===== src/rtl/multi_cycle_control_unit_pkg.sv =====
// Shared encodings for the multi-cycle RV32I control unit: sequencer states,
// datapath mux selects, opcode constants and the opcode decode helpers.
package multi_cycle_control_unit_pkg;

  // Sequencer states, 5-bit encoding.
  typedef enum logic [4:0] {
    S_IF      = 5'd0,
    S_ID      = 5'd1,
    S_EX_R    = 5'd2,
    S_EX_I    = 5'd3,
    S_EX_LUI  = 5'd4,
    S_EX_ADDR = 5'd5,
    S_MEM_RD  = 5'd6,
    S_MEM_WR  = 5'd7,
    S_WB_ALU  = 5'd8,
    S_WB_MEM  = 5'd9,
    S_EX_BR   = 5'd10,
    S_EX_JAL  = 5'd11,
    S_EX_JALR = 5'd12,
    S_ECALL   = 5'd13,
    S_HALT    = 5'd14,
    S_ILLEGAL = 5'd15
  } state_t;

  // RV32I major opcodes (IR[6:0]).
  localparam logic [6:0] OP_ARITHMETIC     = 7'b0110011;
  localparam logic [6:0] OP_ARITHMETIC_IMM = 7'b0010011;
  localparam logic [6:0] OP_LOAD           = 7'b0000011;
  localparam logic [6:0] OP_STORE          = 7'b0100011;
  localparam logic [6:0] OP_BRANCH         = 7'b1100011;
  localparam logic [6:0] OP_JAL            = 7'b1101111;
  localparam logic [6:0] OP_JALR           = 7'b1100111;
  localparam logic [6:0] OP_LUI            = 7'b0110111;
  localparam logic [6:0] OP_AUIPC          = 7'b0010111;
  localparam logic [6:0] OP_ECALL          = 7'b1110011;

  // PC source select.
  localparam logic [1:0] PC_SRC_PC4    = 2'd0;
  localparam logic [1:0] PC_SRC_ALUOUT = 2'd1;
  localparam logic [1:0] PC_SRC_ALU    = 2'd2;

  // Register file writeback source.
  localparam logic [1:0] WB_SEL_ALUOUT = 2'd0;
  localparam logic [1:0] WB_SEL_MDR    = 2'd1;
  localparam logic [1:0] WB_SEL_PC4    = 2'd2;

  // ALU A operand.
  localparam logic [1:0] ALU_A_PC   = 2'd0;
  localparam logic [1:0] ALU_A_RS1  = 2'd1;
  localparam logic [1:0] ALU_A_ZERO = 2'd2;

  // ALU B operand.
  localparam logic [1:0] ALU_B_RS2 = 2'd0;
  localparam logic [1:0] ALU_B_IMM = 2'd1;

  // ALU operation class.
  localparam logic [1:0] ALU_OP_ADD    = 2'd0;
  localparam logic [1:0] ALU_OP_FUNCT  = 2'd1;
  localparam logic [1:0] ALU_OP_BRANCH = 2'd2;

  // Immediate format for the immediate generator. Zero means "no immediate"
  // so that the reset / fetch value never aliases a real format.
  localparam logic [2:0] IMM_SEL_NONE = 3'd0;
  localparam logic [2:0] IMM_SEL_I    = 3'd1;
  localparam logic [2:0] IMM_SEL_S    = 3'd2;
  localparam logic [2:0] IMM_SEL_B    = 3'd3;
  localparam logic [2:0] IMM_SEL_U    = 3'd4;
  localparam logic [2:0] IMM_SEL_J    = 3'd5;

  // State that follows S_ID for a given opcode.
  function automatic state_t decode_dispatch(input logic [6:0] op);
    state_t nxt;
    case (op)
      OP_ARITHMETIC:     nxt = S_EX_R;
      OP_ARITHMETIC_IMM: nxt = S_EX_I;
      OP_LOAD,
      OP_STORE:          nxt = S_EX_ADDR;
      OP_BRANCH:         nxt = S_EX_BR;
      OP_JAL:            nxt = S_EX_JAL;
      OP_JALR:           nxt = S_EX_JALR;
      OP_LUI:            nxt = S_EX_LUI;
      OP_AUIPC:          nxt = S_WB_ALU;
      OP_ECALL:          nxt = S_ECALL;
      default:           nxt = S_ILLEGAL;
    endcase
    return nxt;
  endfunction

  // Immediate format implied by the opcode; ECALL shares the I layout.
  function automatic logic [2:0] decode_imm_sel(input logic [6:0] op);
    logic [2:0] sel;
    case (op)
      OP_ARITHMETIC_IMM,
      OP_LOAD,
      OP_JALR,
      OP_ECALL:          sel = IMM_SEL_I;
      OP_STORE:          sel = IMM_SEL_S;
      OP_BRANCH:         sel = IMM_SEL_B;
      OP_LUI,
      OP_AUIPC:          sel = IMM_SEL_U;
      OP_JAL:            sel = IMM_SEL_J;
      default:           sel = IMM_SEL_NONE;
    endcase
    return sel;
  endfunction

endpackage


===== src/rtl/multi_cycle_control_unit_micro_sequencer.sv =====
// State register and next-state logic of the multi-cycle control unit.
//
// state     | meaning
// ----------+---------------------------------------------------------
// S_IF      | fetch; wait for mem_ready, IR/MDR load in the ready cycle
// S_ID      | decode; ALUOut <- PC + imm, dispatch on opcode
// S_EX_R    | register-register ALU op
// S_EX_I    | register-immediate ALU op
// S_EX_LUI  | 0 + imm
// S_EX_ADDR | effective address rs1 + imm for load/store
// S_MEM_RD  | data read; wait for mem_ready
// S_MEM_WR  | data write; wait for mem_ready, PC <- PC+4 in ready cycle
// S_WB_ALU  | write ALUOut to rd, PC <- PC+4
// S_WB_MEM  | write MDR to rd, PC <- PC+4
// S_EX_BR   | compare, PC <- taken ? ALUOut : PC+4
// S_EX_JAL  | rd <- PC+4, PC <- ALUOut
// S_EX_JALR | rd <- PC+4, PC <- rs1 + imm
// S_ECALL   | halt if requested, else PC <- PC+4
// S_HALT    | terminal, halted
// S_ILLEGAL | terminal, unknown opcode
module multi_cycle_control_unit_micro_sequencer
  import multi_cycle_control_unit_pkg::*;
(
  input  logic       clk,
  input  logic       reset,
  input  logic [6:0] opcode,
  input  logic       mem_ready,
  input  logic       halt_req,
  output state_t     state
);

  state_t state_next;

  // State register; reset parks the sequencer in fetch.
  always_ff @(posedge clk or posedge reset) begin
    if (reset) state <= S_IF;
    else       state <= state_next;
  end

  // Next-state selection.
  always_comb begin
    state_next = state;
    case (state)
      S_IF:      if (mem_ready) state_next = S_ID;
      S_ID:      state_next = decode_dispatch(opcode);
      S_EX_R,
      S_EX_I,
      S_EX_LUI:  state_next = S_WB_ALU;
      S_EX_ADDR: state_next = (opcode == OP_STORE) ? S_MEM_WR : S_MEM_RD;
      S_MEM_RD:  if (mem_ready) state_next = S_WB_MEM;
      S_MEM_WR:  if (mem_ready) state_next = S_IF;
      S_WB_ALU,
      S_WB_MEM,
      S_EX_BR,
      S_EX_JAL,
      S_EX_JALR: state_next = S_IF;
      S_ECALL:   state_next = halt_req ? S_HALT : S_IF;
      S_HALT:    state_next = S_HALT;
      S_ILLEGAL: state_next = S_ILLEGAL;
      default:   state_next = S_ILLEGAL;
    endcase
  end

endmodule


===== src/rtl/multi_cycle_control_unit.sv =====
// Multi-cycle RV32I control unit: sequencer plus datapath control decode.
// Outputs are gated by reset so an in-flight memory request drops at once.
module multi_cycle_control_unit
  import multi_cycle_control_unit_pkg::*;
(
  input  logic       clk,
  input  logic       reset,
  input  logic [6:0] opcode,
  input  logic       bcond,
  input  logic       mem_ready,
  input  logic       halt_req,
  output logic       ir_write,
  output logic       pc_write,
  output logic [1:0] pc_src,
  output logic       i_or_d,
  output logic       mem_read,
  output logic       mem_write,
  output logic       reg_write,
  output logic [1:0] wb_sel,
  output logic [1:0] alu_src_a,
  output logic [1:0] alu_src_b,
  output logic [1:0] alu_op,
  output logic [2:0] imm_sel,
  output logic       is_halted,
  output logic       illegal_inst
);

  state_t state;

  multi_cycle_control_unit_micro_sequencer u_seq (
    .clk       (clk),
    .reset     (reset),
    .opcode    (opcode),
    .mem_ready (mem_ready),
    .halt_req  (halt_req),
    .state     (state)
  );

  // Per-state datapath control decode; everything idles at 0.
  always_comb begin
    ir_write     = 1'b0;
    pc_write     = 1'b0;
    pc_src       = PC_SRC_PC4;
    i_or_d       = 1'b0;
    mem_read     = 1'b0;
    mem_write    = 1'b0;
    reg_write    = 1'b0;
    wb_sel       = WB_SEL_ALUOUT;
    alu_src_a    = ALU_A_PC;
    alu_src_b    = ALU_B_RS2;
    alu_op       = ALU_OP_ADD;
    imm_sel      = IMM_SEL_NONE;
    is_halted    = 1'b0;
    illegal_inst = 1'b0;

    if (!reset) begin
      if (state != S_IF) imm_sel = decode_imm_sel(opcode);

      case (state)
        S_IF: begin
          mem_read = 1'b1;
          ir_write = mem_ready;
        end
        S_ID: begin
          alu_src_a = ALU_A_PC;
          alu_src_b = ALU_B_IMM;
          alu_op    = ALU_OP_ADD;
        end
        S_EX_R: begin
          alu_src_a = ALU_A_RS1;
          alu_src_b = ALU_B_RS2;
          alu_op    = ALU_OP_FUNCT;
        end
        S_EX_I: begin
          alu_src_a = ALU_A_RS1;
          alu_src_b = ALU_B_IMM;
          alu_op    = ALU_OP_FUNCT;
        end
        S_EX_LUI: begin
          alu_src_a = ALU_A_ZERO;
          alu_src_b = ALU_B_IMM;
          alu_op    = ALU_OP_ADD;
        end
        S_EX_ADDR: begin
          alu_src_a = ALU_A_RS1;
          alu_src_b = ALU_B_IMM;
          alu_op    = ALU_OP_ADD;
        end
        S_MEM_RD: begin
          mem_read = 1'b1;
          i_or_d   = 1'b1;
        end
        S_MEM_WR: begin
          mem_write = 1'b1;
          i_or_d    = 1'b1;
          pc_write  = mem_ready;
          pc_src    = PC_SRC_PC4;
        end
        S_WB_ALU: begin
          reg_write = 1'b1;
          wb_sel    = WB_SEL_ALUOUT;
          pc_write  = 1'b1;
          pc_src    = PC_SRC_PC4;
        end
        S_WB_MEM: begin
          reg_write = 1'b1;
          wb_sel    = WB_SEL_MDR;
          pc_write  = 1'b1;
          pc_src    = PC_SRC_PC4;
        end
        S_EX_BR: begin
          alu_src_a = ALU_A_RS1;
          alu_src_b = ALU_B_RS2;
          alu_op    = ALU_OP_BRANCH;
          pc_write  = 1'b1;
          pc_src    = bcond ? PC_SRC_ALUOUT : PC_SRC_PC4;
        end
        S_EX_JAL: begin
          reg_write = 1'b1;
          wb_sel    = WB_SEL_PC4;
          pc_write  = 1'b1;
          pc_src    = PC_SRC_ALUOUT;
        end
        S_EX_JALR: begin
          // Target LSB is cleared in the datapath, not here.
          alu_src_a = ALU_A_RS1;
          alu_src_b = ALU_B_IMM;
          alu_op    = ALU_OP_ADD;
          reg_write = 1'b1;
          wb_sel    = WB_SEL_PC4;
          pc_write  = 1'b1;
          pc_src    = PC_SRC_ALU;
        end
        S_ECALL: begin
          pc_write = !halt_req;
          pc_src   = PC_SRC_PC4;
        end
        S_HALT:    is_halted    = 1'b1;
        S_ILLEGAL: illegal_inst = 1'b1;
        default:   illegal_inst = 1'b1;
      endcase
    end
  end

endmodule


===== config.mk =====
export PLATFORM = ihp-sg13g2
export DESIGN_NAME = multi_cycle_control_unit
export DESIGN_NICKNAME = d
export VERILOG_FILES = /design/src/rtl/multi_cycle_control_unit_pkg.sv /design/src/rtl/multi_cycle_control_unit_micro_sequencer.sv /design/src/rtl/multi_cycle_control_unit.sv
export SDC_FILE = /design/constraint.sdc
export NUM_CORES = 1
export LEC_CHECK = 0
export BUFFER_PORTS_ARGS = -buffer_cell sg13g2_buf_2
export CAP_MARGIN = 25
export CORE_AREA = 25 25 88 91
export CTS_CLUSTER_SIZE = 5
export DETAILED_ROUTE_END_ITERATION = 7
export DIE_AREA = 0 0 113 116
export GPL_TIMING_DRIVEN = 1
export PLACE_DENSITY_LB_ADDON = 0.05
export REMOVE_ABC_BUFFERS = 1
export SYNTH_ARGS = -nofsm -noshare
export SYNTH_HDL_FRONTEND = slang
export SYNTH_SLANG_ARGS = --single-unit
export TNS_END_PERCENT = 20

===== constraint.sdc =====
create_clock -name clk -period 0.8 [get_ports clk]
set_input_delay 0.04 -clock clk [delete_from_list [all_inputs] [get_ports clk]]
set_output_delay 0.04 -clock clk [all_outputs]
set_load 0.005 [all_outputs]

Yosys cells after proc, flatten, opt, wreduce, memory -nomap -nowiden --
Cells that the tools add are included.
Storage, ports and cells: input bits 12, bits in registers 5, output and inout port bits 21, word-level logic and storage cells 82
Cells by class: reduce and logical (&&, ||, !) cells 17, mux-type cells 37, eq/ne operators 27
Operators with widths (count):
- 5-bit one-hot mux with 9 select lines | 1
- 4-bit one-hot mux with 9 select lines | 1
- 5-bit by 4-bit equality test with 1-bit output (second input constant) | 7
- 7-bit equality test (second input constant) | 4
- 7-bit by 6-bit equality test with 1-bit output (second input constant) | 3
- 5-bit by 3-bit equality test with 1-bit output (second input constant) | 4
- 1-bit two-way mux | 19
- 5-bit two-way mux | 3
- 3-bit one-hot mux with 5 select lines | 1
- 15-bit OR reduction | 1
- 5-bit OR reduction | 3
- 7-bit by 5-bit equality test with 1-bit output (second input constant) | 2
- 2-bit one-hot mux with 2 select lines | 3
- 2-bit OR reduction | 6
- 5-bit by 2-bit equality test with 1-bit output (second input constant) | 2
- 2-bit two-way mux | 4
- 4-bit OR reduction | 2
- 7-bit by 2-bit equality test with 1-bit output (second input constant) | 1
- 3-bit two-way mux | 2
- 2-bit inequality test (second input constant) | 3
- 2-bit one-hot mux with 3 select lines | 1
- 5-bit by 1-bit equality test with 1-bit output (second input constant) | 1
- 5-bit logical NOT | 1
- 5-bit nonzero test | 1
- other kinds (5) | 5

Logic depth before layout (Yosys ltp) --
Gate-level depths: netlist of run 1.
depth in word-level cells 5, gate-level depth with buffers 5, mapped depth without buffers 4

Hierarchy --
Synthesis of run 1 repeated with hierarchy kept, for this count alone.
Second synthesis, totals: cell total of the unflattened synthesis 132, area total of the unflattened synthesis 1484.0 um2
Modules (own cells, without submodules):
- multi_cycle_control_unit_micro_sequencer | area an instance 763.7 um2, times used 1, seq. area each 196.0 um2, cells each 64
- multi_cycle_control_unit | area an instance 720.3 um2, times used 1, seq. area each 0.0 um2, cells each 68

Least setup slack after synthesis of run 1 --
Ideal clock, no wire load.
kind reg-to-reg, from reg u_seq.state[2], to reg u_seq.state[2], setup time 116 ps, path buffers 0, period minus slack after synthesis 810 ps, required time 684 ps, setup slack -10 ps, cell stages (with the launch flop) 5, arrival 694 ps, cells stage by stage dfrbpq_1 -> nor2_2 -> nand3_1 -> nor4_1 -> or3_1
On the way: word-level cells in the longest chain between the ends 3, elaborated cells on any way between the ends 22, classes of those cells eq/ne: 17; mux: 1; reduce/logical: 4
RTL lines:
- start: declaration | line multi_cycle_control_unit_micro_sequencer.sv:29 | output state_t state
- start signal: assignment | line multi_cycle_control_unit_micro_sequencer.sv:37 | else state <= state_next;
- 5-bit by 4-bit equality test with 1-bit output (tied with other cells) | line multi_cycle_control_unit_micro_sequencer.sv:43 | case (state)
- 5-bit OR reduction (no source line) (tied with other cells)
- 5-bit one-hot mux with 9 select lines or 3-bit AND reduction (tied branches)
Several ways; a longest one is shown, not always the timed one. A chain may end at the register's enable or synchronous reset.

Final worst setup path of run 1 --
from reg u_seq.state[1], to out alu_src_a[0]
On the way: word-level cells in the longest chain between the ends 4, elaborated cells on any way between the ends 9, classes of those cells eq/ne: 6; mux: 2; reduce/logical: 1
RTL lines:
- 5-bit by 2-bit equality test with 1-bit output (tied with other cells) | line multi_cycle_control_unit.sv:59 | case (state)
- 5-bit OR reduction (no source line)
- 2-bit one-hot mux with 2 select lines (*) | line multi_cycle_control_unit.sv:59
- 2-bit two-way mux (*) | line multi_cycle_control_unit.sv:56 | if (!reset) begin
- end: declaration | line multi_cycle_control_unit.sv:20 | output logic [1:0] alu_src_a,
Every way passes the cells marked *; elsewhere a longest branch is shown, timed or not.

==> results.py, run 1 <==
metrics = {
    "run_status": {
        "status": "finished with violations",
        "violations": "setup timing",
    },
    "power_and_ir_drop": {
        "ir_worst_vdd_v": 0.00839,
        "power_density_nw_per_um2": 1060,
        "p_leak_uw": 0.134,
    },
    "clock_tree": {
        "htreeDepth": 1,
        "insertion_delay_ns": 0.15,
        "cts_hold_buf": 0,
        "clock_path_buffers": 2,
        "clkTransAtPathRegs_ns": 0.04,
        "root_buffer": "buf_2",
        "cts.sinks": 4,
        "numCtsBuffers": 3,
        "tritoncts": "done",
    },
    "global_routing": {
        "antenna_found_initial": 0,
        "use_metal4_pct": 0,
        "grt_util_all_layers_pct": 4.23,
        "gr-usage-metal2_pct": 10.7,
        "grt_pass1_vias": 1017,
        "use_metal3_pct": 6.63,
        "grt_overflow_total": 0,
        "grt_max_degree": 9,
        "grt.busiest_layer": "Metal2",
        "grt_pass1_wl_um": 6280,
    },
    "job": {
        "maxCapViolCount": 0,
    },
    "final_layout": {
        "fin_cells": 186,
        "reg_top3": "u_seq.state (4)",
        "drive_gt1_share_pct": 37.1,
        "insertedDiodeCount": 0,
        "final_cell_mix": "buf_2 (46), buf_1 (27), nor2_1 (14)",
        "max_flop_register": "u_seq.state",
        "final_nets": 200,
        "final_common_cell": "buf_2",
        "postLayoutCoreUtil_pct": 49.9,
        "largest_register_ffs": 4,
        "area_growth_pct": 63.7,
    },
    "sta": {
        "rsz0062_at_grt": "yes",
        "fin_crit_sh_pct": 118,
        "hold_viol": 0,
        "drv_fanout": 0,
        "period_needed_ns": 0.941,
        "fin_tns_setup_ns": -2.12,
        "worst_slew_pin_slew_ns": 0.171,
        "max_freq_ghz": 1.06,
        "finClkSkew_ns": 0.0126,
        "max_slew_margin_pct": 93.2,
        "slew_violations": 0,
        "fin_ws_ns": -0.141,
        "setup_viol_count_final": 24,
    },
    "worst_setup_path": {
        "reg2reg_to": "u_seq.state[1]$_DFFE_PP0P_",
        "endpoint": "alu_src_a[0]",
        "critPathKind": "reg2out",
        "critPathLaunch": "u_seq.state[1]$_DFFE_PP0P_",
        "critPathLaunchType": "flop",
        "critical_path_required_ns": 0.76,
        "worstPathArrival_ns": 0.90,
        "cp-end-kind": "output port",
        "ff2ff_setup_slack_ns": -0.11,
        "r2r_cells": 7,
        "r2r-start": "u_seq.state[2]$_DFFE_PP0P_",
        "crit_fanout": 5,
    },
    "logic_synthesis": {
        "yosys.area.top_type": "dfrbpq_1",
        "syn_area_per_cell_um2": 10.7,
        "syn_inst": 114,
        "syn_area_um2": 1220,
        "ys_seq_area_share_pct": 16.0,
        "ys_types": 27,
        "ys_ff_latch": 4,
        "yosysTopAreaCellShare_pct": 16.0,
        "ys_warn_count": 1,
        "yosys-top-cells-area": "dfrbpq_1 (16%), nor3_1 (8.9%), nor2_1 (8.3%)",
    },
    "hold_path": {
        "min_path_type": "in2reg",
    },
    "drt": {
        "drt_wl_total_um": 4000,
        "num_vias": 980,
        "route.detailed.drc": 0,
        "wl_metal3_um": 1710,
        "drt_pass1_iterations": 4,
        "drtIter0Drc": 49,
        "routedWlPerCell_um": 21.5,
        "wl_metal2_um": 2230,
        "drt.antenna.violating_nets": 0,
        "vias_per_cell": 5.27,
        "metal4WireLength_um": 62,
    },
    "placed_design": {
        "placed_cells": 174,
        "hpwlAfterDp_um": 3180,
        "gp_congestion": 0.473,
        "portBuffers": 31,
    },
    "floorplan": {
        "num_tap_cells": 0,
        "ioPinCount": 33,
        "coreArea_um2": 4010,
        "dieArea_um2": 13100,
        "initial_core_util_pct": 30.5,
        "die_h_um": 116,
        "fp-row-count": 17,
        "die_w_um": 113,
    },
}
cells in the mapped netlist:
library cell,instances
nor2_1,14
nor3_1,12
a21oi_1,10
nand2_1,9
nand2b_1,9
inv_1,8
nor4_1,8
o21ai_1,5
buf_1,4
dfrbpq_1,4
or2_1,4
a221oi_1,3
nor2b_1,3
a21o_1,2
and2_1,2
buf_2,2
mux2_1,2
nand3_1,2
nand3b_1,2
xor2_1,2
a22oi_1,1
and4_1,1
buf_8,1
nor2_2,1
or3_1,1
or4_1,1
tielo,1
timing repair:
action | in CTS | in global routing
setup endpoints to repair | 24 | 24
endpoints found under the hold margin | 0 | 0
resized for setup | 21 | 13
pin swaps | 6 | 5
setup buffers | 8 | 1
through the flow:
step	worst slack (ns)	cell area, um^2	hold WS [ns]	power [uW]
6_report	-0.141	2000	0.143	2130
3_5_place_dp	-0.0736	1710	0.287	1590
3_3_place_gp	-0.0592	1710	0.281	1580
2_1_floorplan	-0.128	1150	0.107	1050
5_1_grt	-0.211	2000	0.164	2330
4_1_cts	-0.124	1900	0.138	1940
metal layers:
layer | part of all wire (%) | vias up
Metal1 | - | 544
Metal2 | 56 | 416
Metal3 | 43 | 20
Metal4 | 1.5 | 0
Metal5 | 0 | -
where the power goes:
| group | internal, uW | switching [uW] | total [uW] |
|---|---|---|---|
| sequential | 414 | 87.2 | 501 |
| combinational | 800 | 692 | 1490 |
| clock | 73.4 | 62.2 | 136 |
| total | 1290 | 841 | 2130 |
logic make-up (layout without fill, tap and decap cells):
group | count (synthesis) | in the layout | synth area share [%]
buffers and inverters | 15 | 87 | 9.36
AOI/OAI and AO/OA | 21 | 21 | 17.7
muxes | 2 | 2 | 2.97
DFF | 4 | 4 | 16.0
other | 1 | 1 | 0.594
xor gates and xnor gates | 2 | 2 | 2.38
and+or+nand+nor | 69 | 69 | 51.0
critical path, stage by stage (launching register included):
cell	delay (ns)
dfrbpq_2	0.21
buf_2	0.09
buf_2	0.07
nand2b_1	0.08
buf_1	0.08
a221oi_1	0.12
buf_2	0.11
cell type report:
type                    instances  area [um^2]
repair buffers                 76          719
fillers                       275         2010
tie cells                       1         7.26
inverters                       8         43.5
flip-flops and latches          4          203
multi-input cells              94         1000
clock buffers                   3         27.2
worst min-delay path by stage:
stage	start	to	slack (ns)	depth (start not counted)
final	mem_ready	u_seq.state[0]$_DFFE_PP0P_	0.14	3
after CTS	mem_ready	u_seq.state[0]$_DFFE_PP0P_	0.14	3
after detailed placement	mem_ready	u_seq.state[0]$_DFFE_PP0P_	0.29	3
after global placement	mem_ready	u_seq.state[0]$_DFFE_PP0P_	0.28	3
after global routing	mem_ready	u_seq.state[0]$_DFFE_PP0P_	0.16	3
after floorplan	reset	alu_src_a[0]	0.11	1
No activity file was read; power rests on OpenSTA's default activity.
==> run 2, diff against run 1 <==
CTS_CLUSTER_DIAMETER = 50   (was not set)
PLACE_DENSITY = 0.64   (was not set)
PLACE_DENSITY_LB_ADDON = not set   (was 0.05)
SLEW_MARGIN = 0   (was not set)
==> results.py, run 2 (same netlist as run 1, synthesis figures left out) <==
metrics = {
    "run_status": {
        "status": "finished with violations",
        "violations": "setup timing",
    },
    "floorplan": {
        "ioPinCount": 33,
        "die_h_um": 116,
        "initial_core_util_pct": 30.5,
        "fp-row-count": 17,
        "coreArea_um2": 4010,
        "die_w_um": 113,
        "dieArea_um2": 13100,
        "num_tap_cells": 0,
    },
    "clock_tree": {
        "root_buffer": "buf_2",
        "htreeDepth": 1,
        "cts.sinks": 4,
        "clkTransAtPathRegs_ns": 0.03,
        "clock_path_buffers": 2,
        "numCtsBuffers": 3,
        "tritoncts": "done",
        "insertion_delay_ns": 0.14,
    },
    "worst_setup_path": {
        "critPathLaunchType": "flop",
        "worstPathArrival_ns": 0.94,
        "cp-end-kind": "output port",
        "reg2reg_to": "u_seq.state[2]$_DFFE_PP0P_",
        "critical_path_required_ns": 0.76,
        "r2r-start": "u_seq.state[0]$_DFFE_PP0P_",
        "crit_fanout": 5,
        "r2r_cells": 5,
        "critPathKind": "reg2out",
        "ff2ff_setup_slack_ns": -0.12,
    },
    "sta": {
        "max_freq_ghz": 1.02,
        "fin_ws_ns": -0.176,
        "drv_fanout": 0,
        "hold_viol": 0,
        "setup_viol_count_final": 24,
        "slew_violations": 0,
        "max_slew_margin_pct": 93.7,
        "fin_crit_sh_pct": 122,
        "period_needed_ns": 0.976,
        "finClkSkew_ns": 0.00437,
        "worst_slew_pin_slew_ns": 0.158,
        "hold_slack_ns": 0.152,
        "rsz0062_at_grt": "yes",
    },
    "hold_path": {
        "min_path_type": "in2reg",
        "hold_path_depth": 3,
        "min_from": "mem_ready",
        "worstHoldEndpoint": "u_seq.state[0]$_DFFE_PP0P_",
    },
    "drt": {
        "drtIter0Drc": 74,
        "num_vias": 1038,
        "routedWlPerCell_um": 23.1,
        "drt_wl_total_um": 4270,
        "vias_per_cell": 5.61,
        "route.detailed.drc": 0,
        "drt.antenna.violating_nets": 0,
        "drt_pass1_iterations": 4,
    },
    "final_layout": {
        "postLayoutCoreUtil_pct": 51.3,
        "design_area_um2": 2060,
        "final_cell_mix": "buf_2 (47), buf_1 (25), nor2_1 (12)",
        "drive_gt1_share_pct": 44.3,
        "final_common_cell": "buf_2",
        "fillers": 262,
        "reg_top3": "u_seq.state (4)",
        "register_area_um2": 203,
        "insertedDiodeCount": 0,
        "largest_register_ffs": 4,
        "multiInputGateArea_um2": 1060,
        "final_nets": 199,
        "area_growth_pct": 68.5,
        "max_flop_register": "u_seq.state",
    },
    "job": {
        "maxCapViolCount": 0,
    },
    "global_routing": {
        "grt_util_all_layers_pct": 4.40,
        "antenna_found_initial": 0,
        "grt_pass1_vias": 977,
        "grt_pass1_wl_um": 6390,
        "grt_max_degree": 9,
        "grt_overflow_total": 0,
    },
    "power_and_ir_drop": {
        "power_density_nw_per_um2": 1100,
        "p_leak_uw": 0.131,
        "ir_worst_vdd_v": 0.00981,
    },
    "placed_design": {
        "portBuffers": 31,
        "gp_congestion": 0.517,
        "hpwlAfterDp_um": 3280,
        "placed_area_um2": 1700,
    },
}
==> run 2: how the worst max path moves through the flow <==
stage                                     from                    endpoint  slack (ns)  cells past startpoint
finish              u_seq.state[1]$_DFFE_PP0P_                alu_src_a[0]       -0.18                      5
global route        u_seq.state[1]$_DFFE_PP0P_                alu_src_a[0]       -0.25                      5
CTS                 u_seq.state[2]$_DFFE_PP0P_                alu_src_a[0]       -0.17                      5
detailed placement  u_seq.state[0]$_DFFE_PP0P_                alu_src_a[0]       -0.08                      5
global placement    u_seq.state[2]$_DFFE_PP0P_  u_seq.state[2]$_DFFE_PP0P_       -0.05                      4
floorplan           u_seq.state[0]$_DFFE_PP0P_  u_seq.state[2]$_DFFE_PP0P_       -0.13                      3
==> run 2: routing by layer <==
| layer | global-route usage (%) | wire, um | share of wire [%] |
|---|---|---|---|
| Metal5 | 0 | 0 | 0 |
| Metal2 | 13.0 | 2690 | 63 |
| Metal3 | 5.38 | 1390 | 33 |
| Metal4 | 0 | 187 | 4.4 |
==> run 2: what timing repair did <==
action,4_1_cts,5_1_grt
pin swaps,7,5
endpoints found under the setup margin,24,24
endpoints found under the hold margin,0,0
hold buffers,0,0
setup buffers,8,4
resized for setup,36,9
==> run 2: layout make-up <==
type / count / share of cell area [%]
Clock buffer: 3 / 1.32
Inverter: 8 / 2.12
Multi-Input combinational cell: 94 / 51.7
Sequential cell: 4 / 9.88
Tie cell: 1 / 0.353
Timing Repair Buffer: 75 / 34.7
==> run 2: through the flow <==
step                total power (uW)  cells  TNS (ns)  setup slack [ns]
global placement                1610    172    -0.132           -0.0460
global route                    2420    185     -4.06            -0.252
detailed placement              1650    172    -0.441           -0.0790
floorplan                       1050    107    -0.321            -0.128
finish                          2260    185     -2.63            -0.176
CTS                             2160    183     -2.32            -0.169
==> run 2: power by group <==
group	internal, uW	total (uW)	switching [uW]
clock network	73.2	130	56.7
logic	863	1630	770
registers	414	496	81.9
total	1350	2260	909
==> run 2: critical path, stage by stage, from the launching register on <==
cell,delay [ns]
dfrbpq_2,0.21
buf_8,0.08
nand2b_1,0.10
or2_1,0.12
a221oi_1,0.17
buf_2,0.12
==> run 3, diff against run 2 <==
RECOVER_POWER = 100   (was not set)
==> results.py, run 3 (same netlist as run 1, synthesis figures left out) <==
metrics = {
    "power_and_ir_drop": {
        "p_leak_uw": 0.131,
        "seq_power_share_pct": 21.9,
        "p_sw_uw": 912,
        "ir_worst_vdd_v": 0.00988,
        "total_power_uw": 2260,
        "p_clk_share_pct": 5.7,
        "comb_power_share_pct": 72.3,
        "swShare_pct": 40.3,
        "power_density_nw_per_um2": 1100,
        "internal_power_uw": 1350,
    },
    "floorplan": {
        "num_tap_cells": 0,
        "die_h_um": 116,
        "fp-row-count": 17,
        "dieArea_um2": 13100,
        "die_w_um": 113,
        "coreArea_um2": 4010,
        "initial_core_util_pct": 30.5,
        "ioPinCount": 33,
    },
    "worst_setup_path": {
        "critPathKind": "reg2out",
        "worstPathArrival_ns": 0.94,
        "crit_fanout": 5,
        "max_stage_delay_ns": 0.21,
        "critPathBufInv": 2,
        "critical_path_required_ns": 0.76,
        "path_delay_family": "simple AND/OR/NAND/NOR gates",
        "cp-end-kind": "output port",
        "critPathLaunchType": "flop",
        "crit_slowest_cell": "dfrbpq_2",
        "path_cells": "buf_8, nand2b_1, or2_1, a221oi_1, buf_2",
    },
    "placed_design": {
        "dp_slack_ns": -0.0790,
        "gp_congestion": 0.517,
        "placed_cells": 172,
        "hpwlAfterDp_um": 3280,
        "portBuffers": 31,
        "placed_area_um2": 1700,
    },
    "final_layout": {
        "reg_top3": "u_seq.state (4)",
        "design_area_um2": 2060,
        "final_nets": 199,
        "drive_gt1_share_pct": 43.8,
        "largest_register_ffs": 4,
        "area_growth_pct": 68.4,
        "insertedDiodeCount": 0,
        "fin_cells": 185,
        "final_cell_mix": "buf_2 (46), buf_1 (26), nor2_1 (12)",
        "final_common_cell": "buf_2",
        "max_flop_register": "u_seq.state",
    },
    "clock_tree": {
        "cts.sinks": 4,
        "clkTransAtPathRegs_ns": 0.03,
        "htreeDepth": 1,
        "root_buffer": "buf_2",
        "cts_hold_buf": 0,
        "tritoncts": "done",
        "numCtsBuffers": 3,
        "clock_path_buffers": 2,
        "insertion_delay_ns": 0.14,
    },
    "global_routing": {
        "grt_pass1_wl_um": 6390,
        "grt_overflow_total": 0,
        "grt_util_all_layers_pct": 4.40,
        "antenna_found_initial": 0,
        "grt_pass1_vias": 977,
        "grt_max_degree": 9,
    },
    "sta": {
        "hold_slack_ns": 0.151,
        "setup_viol_count_final": 24,
        "max_slew_margin_pct": 93.4,
        "worst_slew_pin_slew_ns": 0.165,
        "rsz0062_at_grt": "yes",
        "fin_ws_ns": -0.179,
        "fin_crit_sh_pct": 122,
        "drv_fanout": 0,
        "finClkSkew_ns": 0.00437,
        "slew_violations": 0,
        "hold_viol": 0,
        "max_freq_ghz": 1.02,
        "period_needed_ns": 0.979,
    },
    "drt": {
        "metal4WireLength_um": 167,
        "drt_wl_total_um": 4290,
        "wl_metal2_um": 2700,
        "wl_metal3_um": 1410,
        "num_vias": 1040,
        "top_layer": "Metal4",
        "routedWlPerCell_um": 23.2,
        "drtIter0Drc": 72,
        "route.detailed.drc": 0,
        "vias_per_cell": 5.62,
        "drt.antenna.violating_nets": 0,
        "drt_pass1_iterations": 4,
    },
    "job": {
        "maxCapViolCount": 0,
    },
    "run_status": {
        "violations": "setup timing",
        "status": "finished with violations",
    },
    "hold_path": {
        "min_path_type": "in2reg",
    },
}
## run 3: cell types whose count changed in the layout (fill, tap and decap cells not counted)
| cell | delta |
|---|---|
| buf_1 | +1 |
| buf_2 | -1 |
## run 3: worst min-delay path: stages
cell	delay [ns]
buf_2	0.10
nor4_2	0.06
a21oi_2	0.03
## run 3: per-stage QoR
step | util, % | setup TNS [ns]
floorplan | - | -0.321
global placement | 42.5 | -0.132
detailed placement | 42.5 | -0.441
CTS | 49.9 | -2.32
global route | 51.3 | -4.08
finish | 51.3 | -2.65
## run 3: path summary, 6_finish.rpt
kind / slack [ns] / endpoint / startpoint / cells past startpoint
setup / recovery: -0.18 / alu_src_a[0] / u_seq.state[1]$_DFFE_PP0P_ / 5
hold reg to reg: 0.46 / u_seq.state[0]$_DFFE_PP0P_ / u_seq.state[0]$_DFFE_PP0P_ / 3
max in group asynchronous: 0.29 / u_seq.state[1]$_DFFE_PP0P_ / reset / 3
hold / removal: 0.15 / u_seq.state[0]$_DFFE_PP0P_ / mem_ready / 3
min in group asynchronous: 0.48 / u_seq.state[2]$_DFFE_PP0P_ / reset / 3
setup reg to reg: -0.11 / u_seq.state[2]$_DFFE_PP0P_ / u_seq.state[0]$_DFFE_PP0P_ / 5
## run 3: metal layers
metal   vias up  global-route usage, %
Metal3       39                   5.38
Metal1      545                      -
Metal2      456                   13.0
Metal5        -                      0
Metal4        0                      0
## run 3: layout make-up
type | count | area (um^2)
clock buffer | 3 | 27.2
fill | 263 | 1950
inverter | 8 | 43.5
multi-input combinational | 94 | 1060
sequential | 4 | 203
tie | 1 | 7.26
timing repair buffer | 75 | 711
## run 3: timing repair
action | in CTS | in global routing
setup buffers | 8 | 4
pin swaps | 7 | 5
endpoints found under the hold margin | 0 | 0
setup endpoints to repair | 24 | 24
gates resized for setup | 36 | 9
## run 3: power by group through the flow
| stage | clock, uW | combinational, uW | sequential, uW |
|---|---|---|---|
| 2_1_floorplan | 0 | 500 | 549 |
| 3_3_place_gp | 0 | 1140 | 471 |
| 3_5_place_dp | 0 | 1180 | 476 |
| 4_1_cts | 130 | 1540 | 495 |
| 5_1_grt | 140 | 1770 | 503 |
| 6_report | 130 | 1640 | 496 |
